==> src/rtl/lsu_subword.sv <==
// Sub-word load/store unit: turns RV32I byte/half/word accesses into whole-word memory
// accesses, with extension on loads and read-modify-write on SB/SH. Option: LSU_MISALIGN_TRAP_EN.
module lsu_subword #(
  parameter int ADDR_W = 20
) (
  input  logic              clk,
  input  logic              reset_n,
  input  logic              req,
  input  logic              we,
  input  logic [2:0]        funct3,
  input  logic [31:0]       addr,
  input  logic [31:0]       wdata,
  output logic              ready,
  output logic              resp_valid,
  output logic [31:0]       rdata,
  output logic              fault,
  output logic [ADDR_W-1:0] mem_addr,
  output logic [31:0]       mem_din,
  output logic              mem_we,
  input  logic [31:0]       mem_dout
);

  // state  | meaning
  // IDLE   | ready, accept request; SW writes here directly
  // LOAD   | capture and extend mem_dout into rdata
  // RMW_RD | capture the target word for a sub-word store
  // RMW_WR | write the merged word back
  // RESP   | one-cycle completion pulse
  typedef enum logic [2:0] {S_IDLE, S_LOAD, S_RMW_RD, S_RMW_WR, S_RESP} state_t;

  state_t             state, state_nxt;
  logic [ADDR_W-1:0]  addr_q;
  logic [15:0]        wdata_q;
  logic [2:0]         funct3_q;
  logic [31:0]        merge_q;
  logic               illegal;
  logic               misalign;
  logic               bad;
  logic               unused_addr;

  assign unused_addr = ^addr[31:ADDR_W];

  always_comb begin
    illegal = we ? (funct3 > 3'd2)
                 : !(funct3 == 3'd0 || funct3 == 3'd1 || funct3 == 3'd2 ||
                     funct3 == 3'd4 || funct3 == 3'd5);
`ifdef LSU_MISALIGN_TRAP_EN
    misalign = ((funct3 == 3'd1 || funct3 == 3'd5) && addr[0]) ||
               (funct3 == 3'd2 && addr[1:0] != 2'b00);
`else
    misalign = 1'b0;
`endif
    bad = illegal || misalign;
  end

  function automatic logic [31:0] extend(input logic [31:0] d, input logic [2:0] f3);
    case (f3)
      3'd0:    extend = {{24{d[7]}}, d[7:0]};
      3'd1:    extend = {{16{d[15]}}, d[15:0]};
      3'd4:    extend = {24'd0, d[7:0]};
      3'd5:    extend = {16'd0, d[15:0]};
      default: extend = d;
    endcase
  endfunction

  always_comb begin
    state_nxt = state;
    mem_we    = 1'b0;
    mem_addr  = addr_q;
    mem_din   = (funct3_q == 3'd0) ? {merge_q[31:8], wdata_q[7:0]}
                                   : {merge_q[31:16], wdata_q[15:0]};
    case (state)
      S_IDLE: begin
        mem_addr = addr[ADDR_W-1:0];
        mem_din  = wdata;
        if (req) begin
          if (bad)                state_nxt = S_RESP;
          else if (!we)           state_nxt = S_LOAD;
          else if (funct3 == 3'd2) begin
            mem_we    = 1'b1;
            state_nxt = S_RESP;
          end else                state_nxt = S_RMW_RD;
        end
      end
      S_LOAD:   state_nxt = S_RESP;
      S_RMW_RD: state_nxt = S_RMW_WR;
      S_RMW_WR: begin
        mem_we    = 1'b1;
        state_nxt = S_RESP;
      end
      S_RESP:   state_nxt = S_IDLE;
      default:  state_nxt = S_IDLE;
    endcase
    // reset must kill a write even while the core holds an SW request in IDLE
    mem_we = mem_we && reset_n;
  end

  always_ff @(posedge clk or negedge reset_n) begin
    if (!reset_n) begin
      state    <= S_IDLE;
      addr_q   <= '0;
      wdata_q  <= '0;
      funct3_q <= '0;
      merge_q  <= '0;
      rdata    <= '0;
      fault    <= 1'b0;
    end else begin
      state <= state_nxt;
      case (state)
        S_IDLE: if (req) begin
          addr_q   <= addr[ADDR_W-1:0];
          wdata_q  <= wdata[15:0];
          funct3_q <= funct3;
          fault    <= bad;
        end
        S_LOAD:   rdata   <= extend(mem_dout, funct3_q);
        S_RMW_RD: merge_q <= mem_dout;
        default: ;
      endcase
    end
  end

  assign ready      = (state == S_IDLE);
  assign resp_valid = (state == S_RESP);

endmodule

==> config.mk <==
export PLATFORM = ihp-sg13g2
export DESIGN_NAME = lsu_subword
export DESIGN_NICKNAME = d
export VERILOG_FILES = /design/src/rtl/lsu_subword.sv
export SDC_FILE = /design/constraint.sdc
export NUM_CORES = 1
export LEC_CHECK = 0
export ABC_AREA = 1
export BUFFER_PORTS_ARGS = -buffer_cell sg13g2_buf_2
export CELL_PAD_IN_SITES_DETAIL_PLACEMENT = 1
export CELL_PAD_IN_SITES_GLOBAL_PLACEMENT = 1
export CORE_MARGIN = 25
export CORE_UTILIZATION = 42
export DETAILED_ROUTE_END_ITERATION = 10
export PLACE_DENSITY_LB_ADDON = 0.2
export REMOVE_ABC_BUFFERS = 1
export SLEW_MARGIN = 10
export SYNTH_ARGS = -nofsm -noshare
export SYNTH_HDL_FRONTEND = slang
export SYNTH_SLANG_ARGS = --single-unit
==> constraint.sdc <==
create_clock -name clk -period 2.9 [get_ports clk]
set_clock_uncertainty 0.15 [all_clocks]
set_input_delay 0.29 -clock clk [delete_from_list [all_inputs] [get_ports clk]]
set_output_delay 0.29 -clock clk [all_outputs]
set_load 0.005 [all_outputs]
==> results of run 1 <==
-- through the flow --
| step | TNS, ns | power (mW) |
|---|---|---|
| after floorplan | -55.02 | 4.14 |
| after global placement | 0 | 5.07 |
| after detailed placement | 0 | 5.17 |
| after CTS | 0 | 6.47 |
| after global routing | 0 | 6.78 |
| final | 0 | 6.39 |
-- cell usage in the layout (no fill, tap or decap), drive strengths merged --
cell / netlist / routed
nand2b: 2 / 2
a21oi: 71 / 71
mux2: 48 / 48
dfrbpq: 99 / 99
o21ai: 40 / 40
a22oi: 15 / 15
inv: 56 / 69
nand3: 4 / 4
nor2b: 10 / 10
nand4: 1 / 1
nand2: 60 / 60
buf: 33 / 254
nor3: 3 / 3
nor2: 59 / 59
-- per-layer routing --
| metal | part of all wire [%] | GRT usage, % | vias to the layer above |
|---|---|---|---|
| Metal1 | - | - | 2185 |
| Metal2 | 60 | 21.9 | 1893 |
| Metal3 | 39 | 11.2 | 27 |
| Metal4 | 0.77 | 0 | 0 |
| Metal5 | 0 | 0 | - |
-- logic make-up (layout without fill, tap and decap cells) --
group | count (synthesis) | in the layout
AO/OA/AOI/OAI | 126 | 126
AND/OR/NAND/NOR | 139 | 139
buffers and inverters | 89 | 323
flip-flops | 99 | 99
multiplexers | 48 | 48
-- worst register-to-register path, stage delays in order, from the launching register on --
cell      delay (ns)
dfrbpq_1        0.21
nor3_2          0.27
nand2_1         0.16
buf_1           0.17
buf_1           0.17
buf_1           0.17
buf_1           0.17
o21ai_1         0.12
-- final timing paths --
path / end / slack [ns] / depth (start not counted)
worst max register to register: wdata_q[8] / 1.17 / 7
worst max-delay path: mem_din[24] / 0.82 / 5
worst min-delay path: rdata[1] / 0.03 / 2
worst min register to register: addr_q[13] / 0.14 / 2
max in group asynchronous: rdata[16] / 1.67 / 4
min in group asynchronous: wdata_q[6] / 0.12 / 1
-- final cells by class --
type | count | area share (%)
clock inverter | 13 | 0.635
multi-input combinational | 313 | 28.0
timing repair buffer | 237 | 18.3
clock buffer | 17 | 6.73
inverter | 56 | 2.80
sequential | 99 | 43.5
-- power groups by stage --
stage,Combinational (mW),Clock (mW),Sequential (mW)
CTS,2.18,1.28,3.01
finish,2.12,1.26,3.01
global placement,2.08,0,2.99
global route,2.39,1.33,3.06
floorplan,1.18,0,2.96
detailed placement,2.15,0,3.02
-- state kept, by name (all words and copies together) (netlist names) --
name and cells:
rdata 32, merge_q 24, addr_q 20, wdata_q 16, funct3_q 3, state 3
fault 1
==> summary.md, run 1 <==
| Metric | Value |
|---|---|
| Hold Crit Class | `primary input to flop` |
| Minimum clock period | `2.08 ns` |
| Most frequent CP cell | `buf_1` |
| Cell area after layout | `11100 um2` |
| Final setup viols | `0` |
| Final Hold Viols | `0` |
| Fillers | `1347` |
| Cells after Synth | `501` |
| Postcts setup bufs | `0` |
| Cell area after synthesis | `8630 um2` |
| Total number of vias | `4105` |
| Final Core Density | `55.9%` |
| Initial antenna violation count | `0` |
| Post-synth top area cell | `dfrbpq_1` |
| CORE AREA | `19900 um2` |
| Worst EP required | `2.46 ns` |
| Hold buffer count at CTS | `0` |
| Final Max Slew Viols | `0` |
| Routed wire length on Metal3 | `8.77 mm` |
| Synth warn | `1` |
| Placed Cells | `slightly above 700` |
| Reg2reg start | `state[2]` |
| Total GRT Usage | `7.99%` |
| Most numerous cell in the Yosys netlist | `dfrbpq_1` |
| Die H | `about 190 um` |
| Worst path max stage delay | `0.29 ns` |
| Crit path launch type | `flop` |
| CP startpoint | `state[2]` |
| Startpoint of the worst hold path | `mem_dout[1]` |
| Vias per Instance | `between 5 and 6` |
| Slowest stage cell on the critical path | `buf_1` |
| Avg Cell Area, Syn | `17.2 um2` |
| Buffers on Ports | `about 180` |
| Fmax | `0.481 GHz` |
| Sequential power share | `47.1%` |
| Pint | `4.63 mW` |
| Crit-path cells | `nor3_2 -> buf_1 -> buf_1 -> mux2_1 -> buf_2` |
| Hold WS | `0.0332 ns` |
| Site Rows | `37` |
| Final Non-Filler Cells | `735` |
| Psw | `roughly 1.8 mW` |
| Routed wl Metal4 | `171 um` |
| Max Cap Viol | `0` |
| CTS buffer count | `17` |
| Initial DRC count | `207` |
| Critical path capture point type | `output port` |
| Worst path bufs/invs | `3` |
| Cell area power density | `573 nW/um2` |
| WL Metal2 | `13.3 mm` |
| Comb pwr share | `about 33%` |
| Multi-input gate area | `3120 um2` |
| CTS tree | `done` |
| Maximum root-to-sink buffer count | `2` |
| Placed instance area | `between 10000 and 15000 um2` |
| Crit Path Max Fanout | `8` |
| Violated checks | `fanout limit` |
| DP HPWL | `between 15 and 20 mm` |
| Io pins | `approximately 190` |
| Drt total wl | `22.2 mm` |
| Drt drc | `0` |
| Global placement routability congestion | `0.560` |
| Worst skew pair latency | `~0.3 ns` |
| Most used DFF post-synth | `dfrbpq_1` |
| Synth top area share | `56.2%` |
| Place WS | `~1.1 ns` |
| Critical path type | `flop to output port` |
| Layout area overhead | `29.0%` |
| Post-route ant nets | `0` |
| Least-Margin Pin Slew | `0.374 ns` |
| Cts repair resizes | `0` |
| Vias in the first global route | `between 4000 and 5000` |
| Peak supply drop | `6.05 mV` |
| Top delay family on crit path | `buffers and inverters` |
| Sequential share of the synthesized area | `between 50% and 60%` |
| Multiplexer area fraction after synthesis | `10.1%` |
| Well Taps | `0` |
| Largest net degree at the start of global routing | `17` |
| H-tree depth | `4` |
| Clock power frac | `19.7%` |
| Global-route wire length before repair | `33.1 mm` |
| Die Wd | `193 um` |
| Critical Path AT | `approximately 1.6 ns` |
| Simple-Gate Fraction of Synth Area | `12.4%` |
| Share of cells above drive strength 1 | `27.6%` |
| Main combinational cell family by area after synthesis | `compound AO/OA/AOI/OAI gates` |
| Post-synth top cells | `dfrbpq_1 (99), a21oi_1 (71), nand2_1 (58)` |
| Wire per inst | `30.2 um` |
| Die footprint | `37400 um2` |
| Starting Density | `43.3%` |
| First drt pass iteration count | `4` |
| # clock sinks | `99` |
| Status | `finished, violations left` |
| Compound-gate portion of the synthesized area | `13.6%` |
| Root buf cell | `buf_8` |
| Max-fanout violation count | `1` |
| Final period util | `71.7%` |
| Register area | `4850 um2` |
| XOR/XNOR share of the synthesized area | `0%` |
| Cell variety after synth | `23` |
| Worst-path clk slew | `0.03 ns` |
| Synthesized flop and latch total | `99` |
| P_leak | `552 nW` |
| RSZ-0062 raised after global routing | `no` |
| Slew HR | `85.1%` |
| Dominant cells by area after synthesis | `dfrbpq_1 (56%), mux2_1 (10%), a21oi_1 (7.5%)` |
| Worst setup margin | `0.821 ns` |
| Sw Ratio | `27.5%` |
| Antenna cells | `0` |
| Global route overflow | `0` |
| Final #Nets | `827` |
(Power assumes the default switching activity.)
==> run 2, diff against run 1 <==
CORE_UTILIZATION = 35   (was 42)
clock period = 1.7 ns   (was 2.9 ns; I/O delays follow)
==> run 2 against run 1 <==
The flow still finishes with violations (fanout limit). Non-clock buffer count increased by 93. Worst setup slack got worse by 0.72 ns. Cell count increased by 13%. Largest cell class unchanged. Utilization down 4.1 points. Routed wire length up 6.5%.
==> summary.md, run 2 (synthesis results as in run 1) <==
| Metric | Value |
|---|---|
| Status | `finished, violations left` |
| Violated checks | `fanout limit` |
| Max-fanout violation count | `1` |
| FF-to-FF path depth | `6` |
| Critical path type | `flop to output port` |
| Most frequent cells in the layout | `buf_2 (190), dfrbpq_1 (99), dlygate4sd3_1 (75)` |
| # clock sinks | `approximately 100` |
| Hold Crit Class | `primary input to async pin` |
| Worst-path clk slew | `0.03 ns` |
| Final Hold Viols | `0` |
| Layout area overhead | `45.4%` |
| Starting Density | `35.6%` |
| Comb pwr share | `35.3%` |
| Initial antenna violation count | `0` |
| Multi-input gate area | `3120 um2` |
| Minimum clock period | `1.60 ns` |
| RSZ-0062 raised after global routing | `yes` |
| Sequential power share | `45.6%` |
| Least-Margin Pin Slew | `0.271 ns` |
| First drt pass iteration count | `4` |
| Top flop regs | `rdata (32), merge_q (24), addr_q (20)` |
| H-tree depth | `4` |
| Crit Path Max Fanout | `6` |
| Global placement routability congestion | `0.538` |
| Initial DRC count | `225` |
| Psw | `3.04 mW` |
| Root buf cell | `buf_8` |
| Final Max Slew Viols | `0` |
| Max Cap Viol | `0` |
| Buffers on Ports | `between 150 and 200` |
| DP HPWL | `about 18 mm` |
| Sw Ratio | `roughly 27%` |
| Fmax | `0.624 GHz` |
| Well Taps | `0` |
| Die Wd | `207 um` |
| Clock power frac | `19.1%` |
| Die footprint | `42900 um2` |
| Total number of vias | `4409` |
| Slew HR | `89.2%` |
| Antenna cells | `0` |
| Largest reg by FF count | `rdata` |
| Setup_tns | `0 ns` |
| Peak supply drop | `7.44 mV` |
| Global route overflow | `0` |
| Vias in the first global route | `between 4000 and 5000` |
| Vias per Instance | `around 5.3` |
| Largest net degree at the start of global routing | `17` |
| Site Rows | `41` |
| Die H | `207 um` |
| Critical path capture point type | `output port` |
| CORE AREA | `~24000 um2` |
| Worst skew pair latency | `0.29 ns` |
| P_leak | `759 nW` |
| Placed instance area | `10400 um2` |
| Drt total wl | `23.7 mm` |
| Final setup viols | `0` |
| Cell area power density | `891 nW/um2` |
| Fillers | `1617` |
| Pint | `8.14 mW` |
| Cell area after layout | `12500 um2` |
| CTS tree | `done` |
| Drt drc | `0` |
| Global-route wire length before repair | `34.9 mm` |
| Maximum root-to-sink buffer count | `2` |
| Post-route ant nets | `0` |
| Most common cell after layout, fill and taps aside | `buf_2` |
| CTS buffer count | `17` |
| Share of cells above drive strength 1 | `a little over a quarter` |
| Total GRT Usage | `7.32%` |
| Final period util | `94.3%` |
| Final #Nets | `920` |
| Crit path launch type | `flop` |
| Worst EP required | `1.38 ns` |
| Wire per inst | `28.6 um` |
| Register area | `slightly below 5000 um2` |
| Io pins | `191` |
| Critical Path AT | `1.28 ns` |
| Max reg flops | `32` |
[run 2: changes by cell type in the layout (fill, tap and decap cells not counted)]
cell           before  now
dlygate4sd3_1       0   75
buf_2             178  190
buf_1              59   62
buf_4               0    2
buf_8               1    2
[run 2: power groups by stage]
| stage | Sequential (mW) | Clock (mW) | Combinational (mW) |
|---|---|---|---|
| floorplan | 5.05 | 0 | 1.99 |
| detailed placement | 5.13 | 0 | 3.82 |
| global route | 5.19 | 2.27 | 4.41 |
| finish | 5.10 | 2.14 | 3.94 |
| global placement | 5.10 | 0 | 3.69 |
| CTS | 5.11 | 2.20 | 3.95 |
[run 2: worst paths after layout]
path                             from           end  slack [ns]
setup / recovery             state[2]  mem_addr[18]         0.1
hold / removal                reset_n    merge_q[8]        0.08
setup reg to reg             state[2]      state[0]        0.14
hold reg to reg            addr_q[17]    addr_q[17]        0.14
max in group asynchronous     reset_n    addr_q[13]        0.94
min in group clk           addr_q[17]    addr_q[17]        0.14
[run 2: critical path, stage by stage (launching register included)]
cell      delay [ns]
dfrbpq_1        0.21
nor3_2          0.17
buf_2           0.15
buf_1           0.13
buf_2           0.12
nor2_1          0.04
a21oi_1         0.07
buf_2           0.09
[run 2: final cells by class]
cell class / count / area share, %
Clock inverter: 13 / 0.564
Clock buffer: 17 / 5.97
Timing Repair Buffer: 330 / 27.5
Inverter: 56 / 2.49
Multi-Input combinational cell: 313 / 24.8
Sequential cell: 99 / 38.6
[run 2: stage by stage]
stage | util, % | setup WS (ns) | cells | hold slack [ns] | total power [mW]
after global placement | 43.0 | 0.348 | 717 | 0.128 | 8.79
after detailed placement | 43.0 | 0.322 | 717 | 0.131 | 8.95
after global routing | 51.7 | -0.0367 | 828 | 0.0975 | 11.9
after CTS | 51.5 | 0.0200 | 822 | 0.0917 | 11.3
final | 51.7 | 0.0964 | 828 | 0.0839 | 11.2
after floorplan | - | -2.54 | 468 | 0.117 | 7.04
[run 2: metal layers]
metal,vias to the layer above,track usage (%),routed length [um],share of wire [%]
Metal4,0,0.0830,326,1.4
Metal3,39,9.88,8760,37
Metal1,2367,-,-,-
Metal5,-,0,0,0
Metal2,2003,20.5,14600,62
[run 2: repair_timing]
item,CTS,global route
hold buffers,75,0
resized for setup,1,6
cloned,0,0
setup buffers,0,6
endpoints found under the hold margin,97,0
pin swaps,0,2
setup endpoints to repair,2,34
==> run 3, diff against run 2 <==
ABC_AREA = default   (was 1)
CORE_UTILIZATION = 37   (was 35)
==> run 3 against run 2 <==
The run still ends with fanout limit unresolved. Maximum frequency shrank 0.21%. Largest cell class unchanged. Power shrank 4.4%. Via count shrank 13%. Worst setup slack lost 0.0034 ns. Clock-buffer cell count is the same. Synthesized area grew 2.3%. Global-route usage is essentially flat. Non-clock buffer count shrank 23. Sequential share of layout area grew 0.062 points. Cell count shrank 17%. Register-to-register slack gained 0.23 ns. Sequential cell count is the same. Critical endpoint is now mem_din[0].
==> summary.md, run 3 <==
| Metric | Value |
|---|---|
| Status | `finished, violations left` |
| Violated checks | `fanout limit` |
| Final setup viols | `0` |
| Largest reg by FF count | `rdata` |
| Reg2reg start | `state[0]` |
| Crit path launch type | `flop` |
| Fillers | `1421` |
| Slew HR | `between 80% and 90%` |
| Drt total wl | `23.0 mm` |
| Site Rows | `40` |
| Placed instance area | `10500 um2` |
| Starting Density | `38.0%` |
| Sequential share of the synthesized area | `54.9%` |
| Compound-gate portion of the synthesized area | `approximately 4.4%` |
| CTS buffer count | `17` |
| Share of cells above drive strength 1 | `31.3%` |
| Post-synth top area cell | `dfrbpq_1` |
| Top flop regs | `rdata (32), merge_q (24), addr_q (20)` |
| Final period util | `94.5%` |
| Simple-Gate Fraction of Synth Area | `5.88%` |
| Final Hold Viols | `0` |
| Multiplexer area fraction after synthesis | `28.8%` |
| Critical Path AT | `approximately 1.3 ns` |
| # clock sinks | `99` |
| Most numerous cell in the Yosys netlist | `mux2_1` |
| Slowest stage cell on the critical path | `dfrbpq_1` |
| Layout area overhead | `41.9%` |
| Worst EP required | `1.38 ns` |
| Most common cell after layout, fill and taps aside | `buf_2` |
| Drt drc | `0` |
| Worst path bufs/invs | `4` |
| Sequential power share | `47.8%` |
| DP HPWL | `approximately 18 mm` |
| Setup_tns | `0 ns` |
| CTS tree | `done` |
| Maximum root-to-sink buffer count | `2` |
| Synth warn | `1` |
| Well Taps | `0` |
| Hold Path Sink | `state[1]` |
| Vias per Instance | `5.58` |
| FF-to-FF setup slack | `about 0.37 ns` |
| Final Max Slew Viols | `0` |
| Vias in the first global route | `4498` |
| Max reg flops | `32` |
| Cell variety after synth | `25` |
| Startpoint of the worst hold path | `we` |
| Most frequent cells in the layout | `buf_2 (188), mux2_1 (140), dfrbpq_1 (99)` |
| Max Cap Viol | `0` |
| Comb pwr share | `32.3%` |
| Cell area after synthesis | `~8800 um2` |
| Worst-path clk slew | `0.03 ns` |
| Cell area power density | `roughly 850 nW/um2` |
| H-tree depth | `4` |
| Root buf cell | `buf_8` |
| Crit-path cells | `nor3_2 -> buf_8 -> buf_8 -> buf_4 -> mux2_1 -> buf_2` |
| Die footprint | `41800 um2` |
| Worst path max stage delay | `0.21 ns` |
| Crit Path Max Fanout | `8` |
| Sw Ratio | `23.0%` |
| Top delay family on crit path | `buffers and inverters` |
| Die H | `204 um` |
| Largest net degree at the start of global routing | `17` |
| Least-Margin Pin Slew | `0.307 ns` |
| Synthesized flop and latch total | `99` |
| Avg Cell Area, Syn | `23.1 um2` |
| Reg-to-Reg End | `wdata_q[12]` |
| Post-route ant nets | `0` |
| Most frequent CP cell | `buf_8` |
| CORE AREA | `23200 um2` |
| Minimum clock period | `approximately 1.6 ns` |
| Io pins | `191` |
| Synth top area share | `around 55%` |
| Critical path capture point type | `output port` |
| Fmax | `roughly 0.62 GHz` |
| First drt pass iteration count | `4` |
| Die Wd | `204 um` |
| Initial antenna violation count | `0` |
| Global-route wire length before repair | `34.2 mm` |
| Dominant cells by area after synthesis | `dfrbpq_1 (55%), mux2_1 (29%), buf_8 (2.4%)` |
| Antenna cells | `0` |
| Main combinational cell family by area after synthesis | `multiplexers` |
| Total number of vias | `3853` |
| Cells after Synth | `~380` |
| FF-to-FF path depth | `6` |
| Max-fanout violation count | `1` |
| Global route overflow | `0` |
| Min-Delay Path Depth | `4` |
| Initial DRC count | `around 150` |
| Most used DFF post-synth | `dfrbpq_1` |
| Post-synth top cells | `mux2_1 (140), dfrbpq_1 (99), inv_1 (20)` |
| Cell area after layout | `about 13000 um2` |
| Pint | `8.23 mW` |
| P_leak | `725 nW` |
| Peak supply drop | `5.99 mV` |
| Worst skew pair latency | `0.30 ns` |
| Buffers on Ports | `178` |
| Global placement routability congestion | `~0.57` |
| Final #Nets | `782` |
| Psw | `2.46 mW` |
| XOR/XNOR share of the synthesized area | `0%` |
| Total GRT Usage | `7.33%` |
| Hold Crit Class | `primary input to flop` |
| Wire per inst | `33.3 um` |
| Critical path type | `flop to output port` |
| Clock power frac | `about a fifth` |
-- run 3: changes by cell type after synthesis, moves of 3 or more --
cell	previous run	this run
mux2_1	48	140
a21oi_1	71	3
nor2_1	57	2
nand2_1	58	5
inv_1	54	20
o21ai_1	40	19
and2_1	0	18
nor3_1	2	16
buf_2	19	9
nor2b_1	10	0
buf_8	1	9
nand3_1	4	0
or2_1	0	3
-- run 3: through the flow --
stage               util [%]  hold WS (ns)  worst slack (ns)  cells  power (mW)
floorplan                  -         0.117             -1.56    353        7.02
global placement        45.2         0.140             0.338    586        8.42
detailed placement      45.2         0.144             0.335    586        8.50
CTS                     53.8        0.0194           0.00966    689        10.8
global route            53.9        0.0363          -0.00334    690        11.3
finish                  53.9        0.0328            0.0930    690        10.7
-- run 3: repair_timing --
item	in CTS	in global routing
resized for setup	0	5
hold endpoints to repair	80	0
setup buffers	0	1
hold buffers	73	0
endpoints found under the setup margin	0	37
-- run 3: kinds of logic (layout without fill, tap and decap cells) --
| kind of cell | Yosys count | after routing |
|---|---|---|
| mux | 140 | 140 |
| compound gates | 39 | 39 |
| simple gates | 55 | 55 |
| flops | 99 | 99 |
| buf+inv | 49 | 357 |
-- run 3: final cells by class --
| class | instances | area (um2) | area share [%] |
|---|---|---|---|
| clock buffers | 17 | 749 | 5.98 |
| multi-input cells | 234 | 3450 | 27.5 |
| repair buffers | 307 | 3300 | 26.4 |
| clock inverters | 13 | 70.8 | 0.565 |
| flip-flops and latches | 99 | 4850 | 38.7 |
| inverters | 20 | 109 | 0.869 |
-- run 3: routing by layer --
metal / vias to the layer above / global-route usage [%] / routed length [um]
Metal5: - / 0 / 0
Metal4: 0 / 0.0737 / 153
Metal3: 15 / 11.7 / 10100
Metal2: 1800 / 18.2 / 12800
Metal1: 2038 / - / -
-- run 3: worst min-delay path, stage by stage --
cell,delay (ns)
buf_2,0.06
nand3b_1,0.07
o21ai_1,0.07
and2_1,0.08
-- run 3: power groups by stage --
stage	Combinational [mW]	Clock, mW	Sequential (mW)
6_report	3.45	2.13	5.11
5_1_grt	3.81	2.25	5.21
4_1_cts	3.50	2.17	5.12
3_5_place_dp	3.36	0	5.14
3_3_place_gp	3.32	0	5.10
2_1_floorplan	1.96	0	5.06
-- run 3: worst max-delay path by stage --
stage / from / end / depth (start not counted) / slack (ns)
floorplan: state[1] / addr_q[0] / 3 / -1.56
detailed placement: state[0] / mem_addr[3] / 6 / 0.34
global placement: state[0] / mem_addr[3] / 6 / 0.34
finish: state[0] / mem_din[0] / 6 / 0.09
global route: state[0] / mem_din[0] / 6 / -0.003
CTS: state[0] / mem_addr[3] / 6 / 0.01
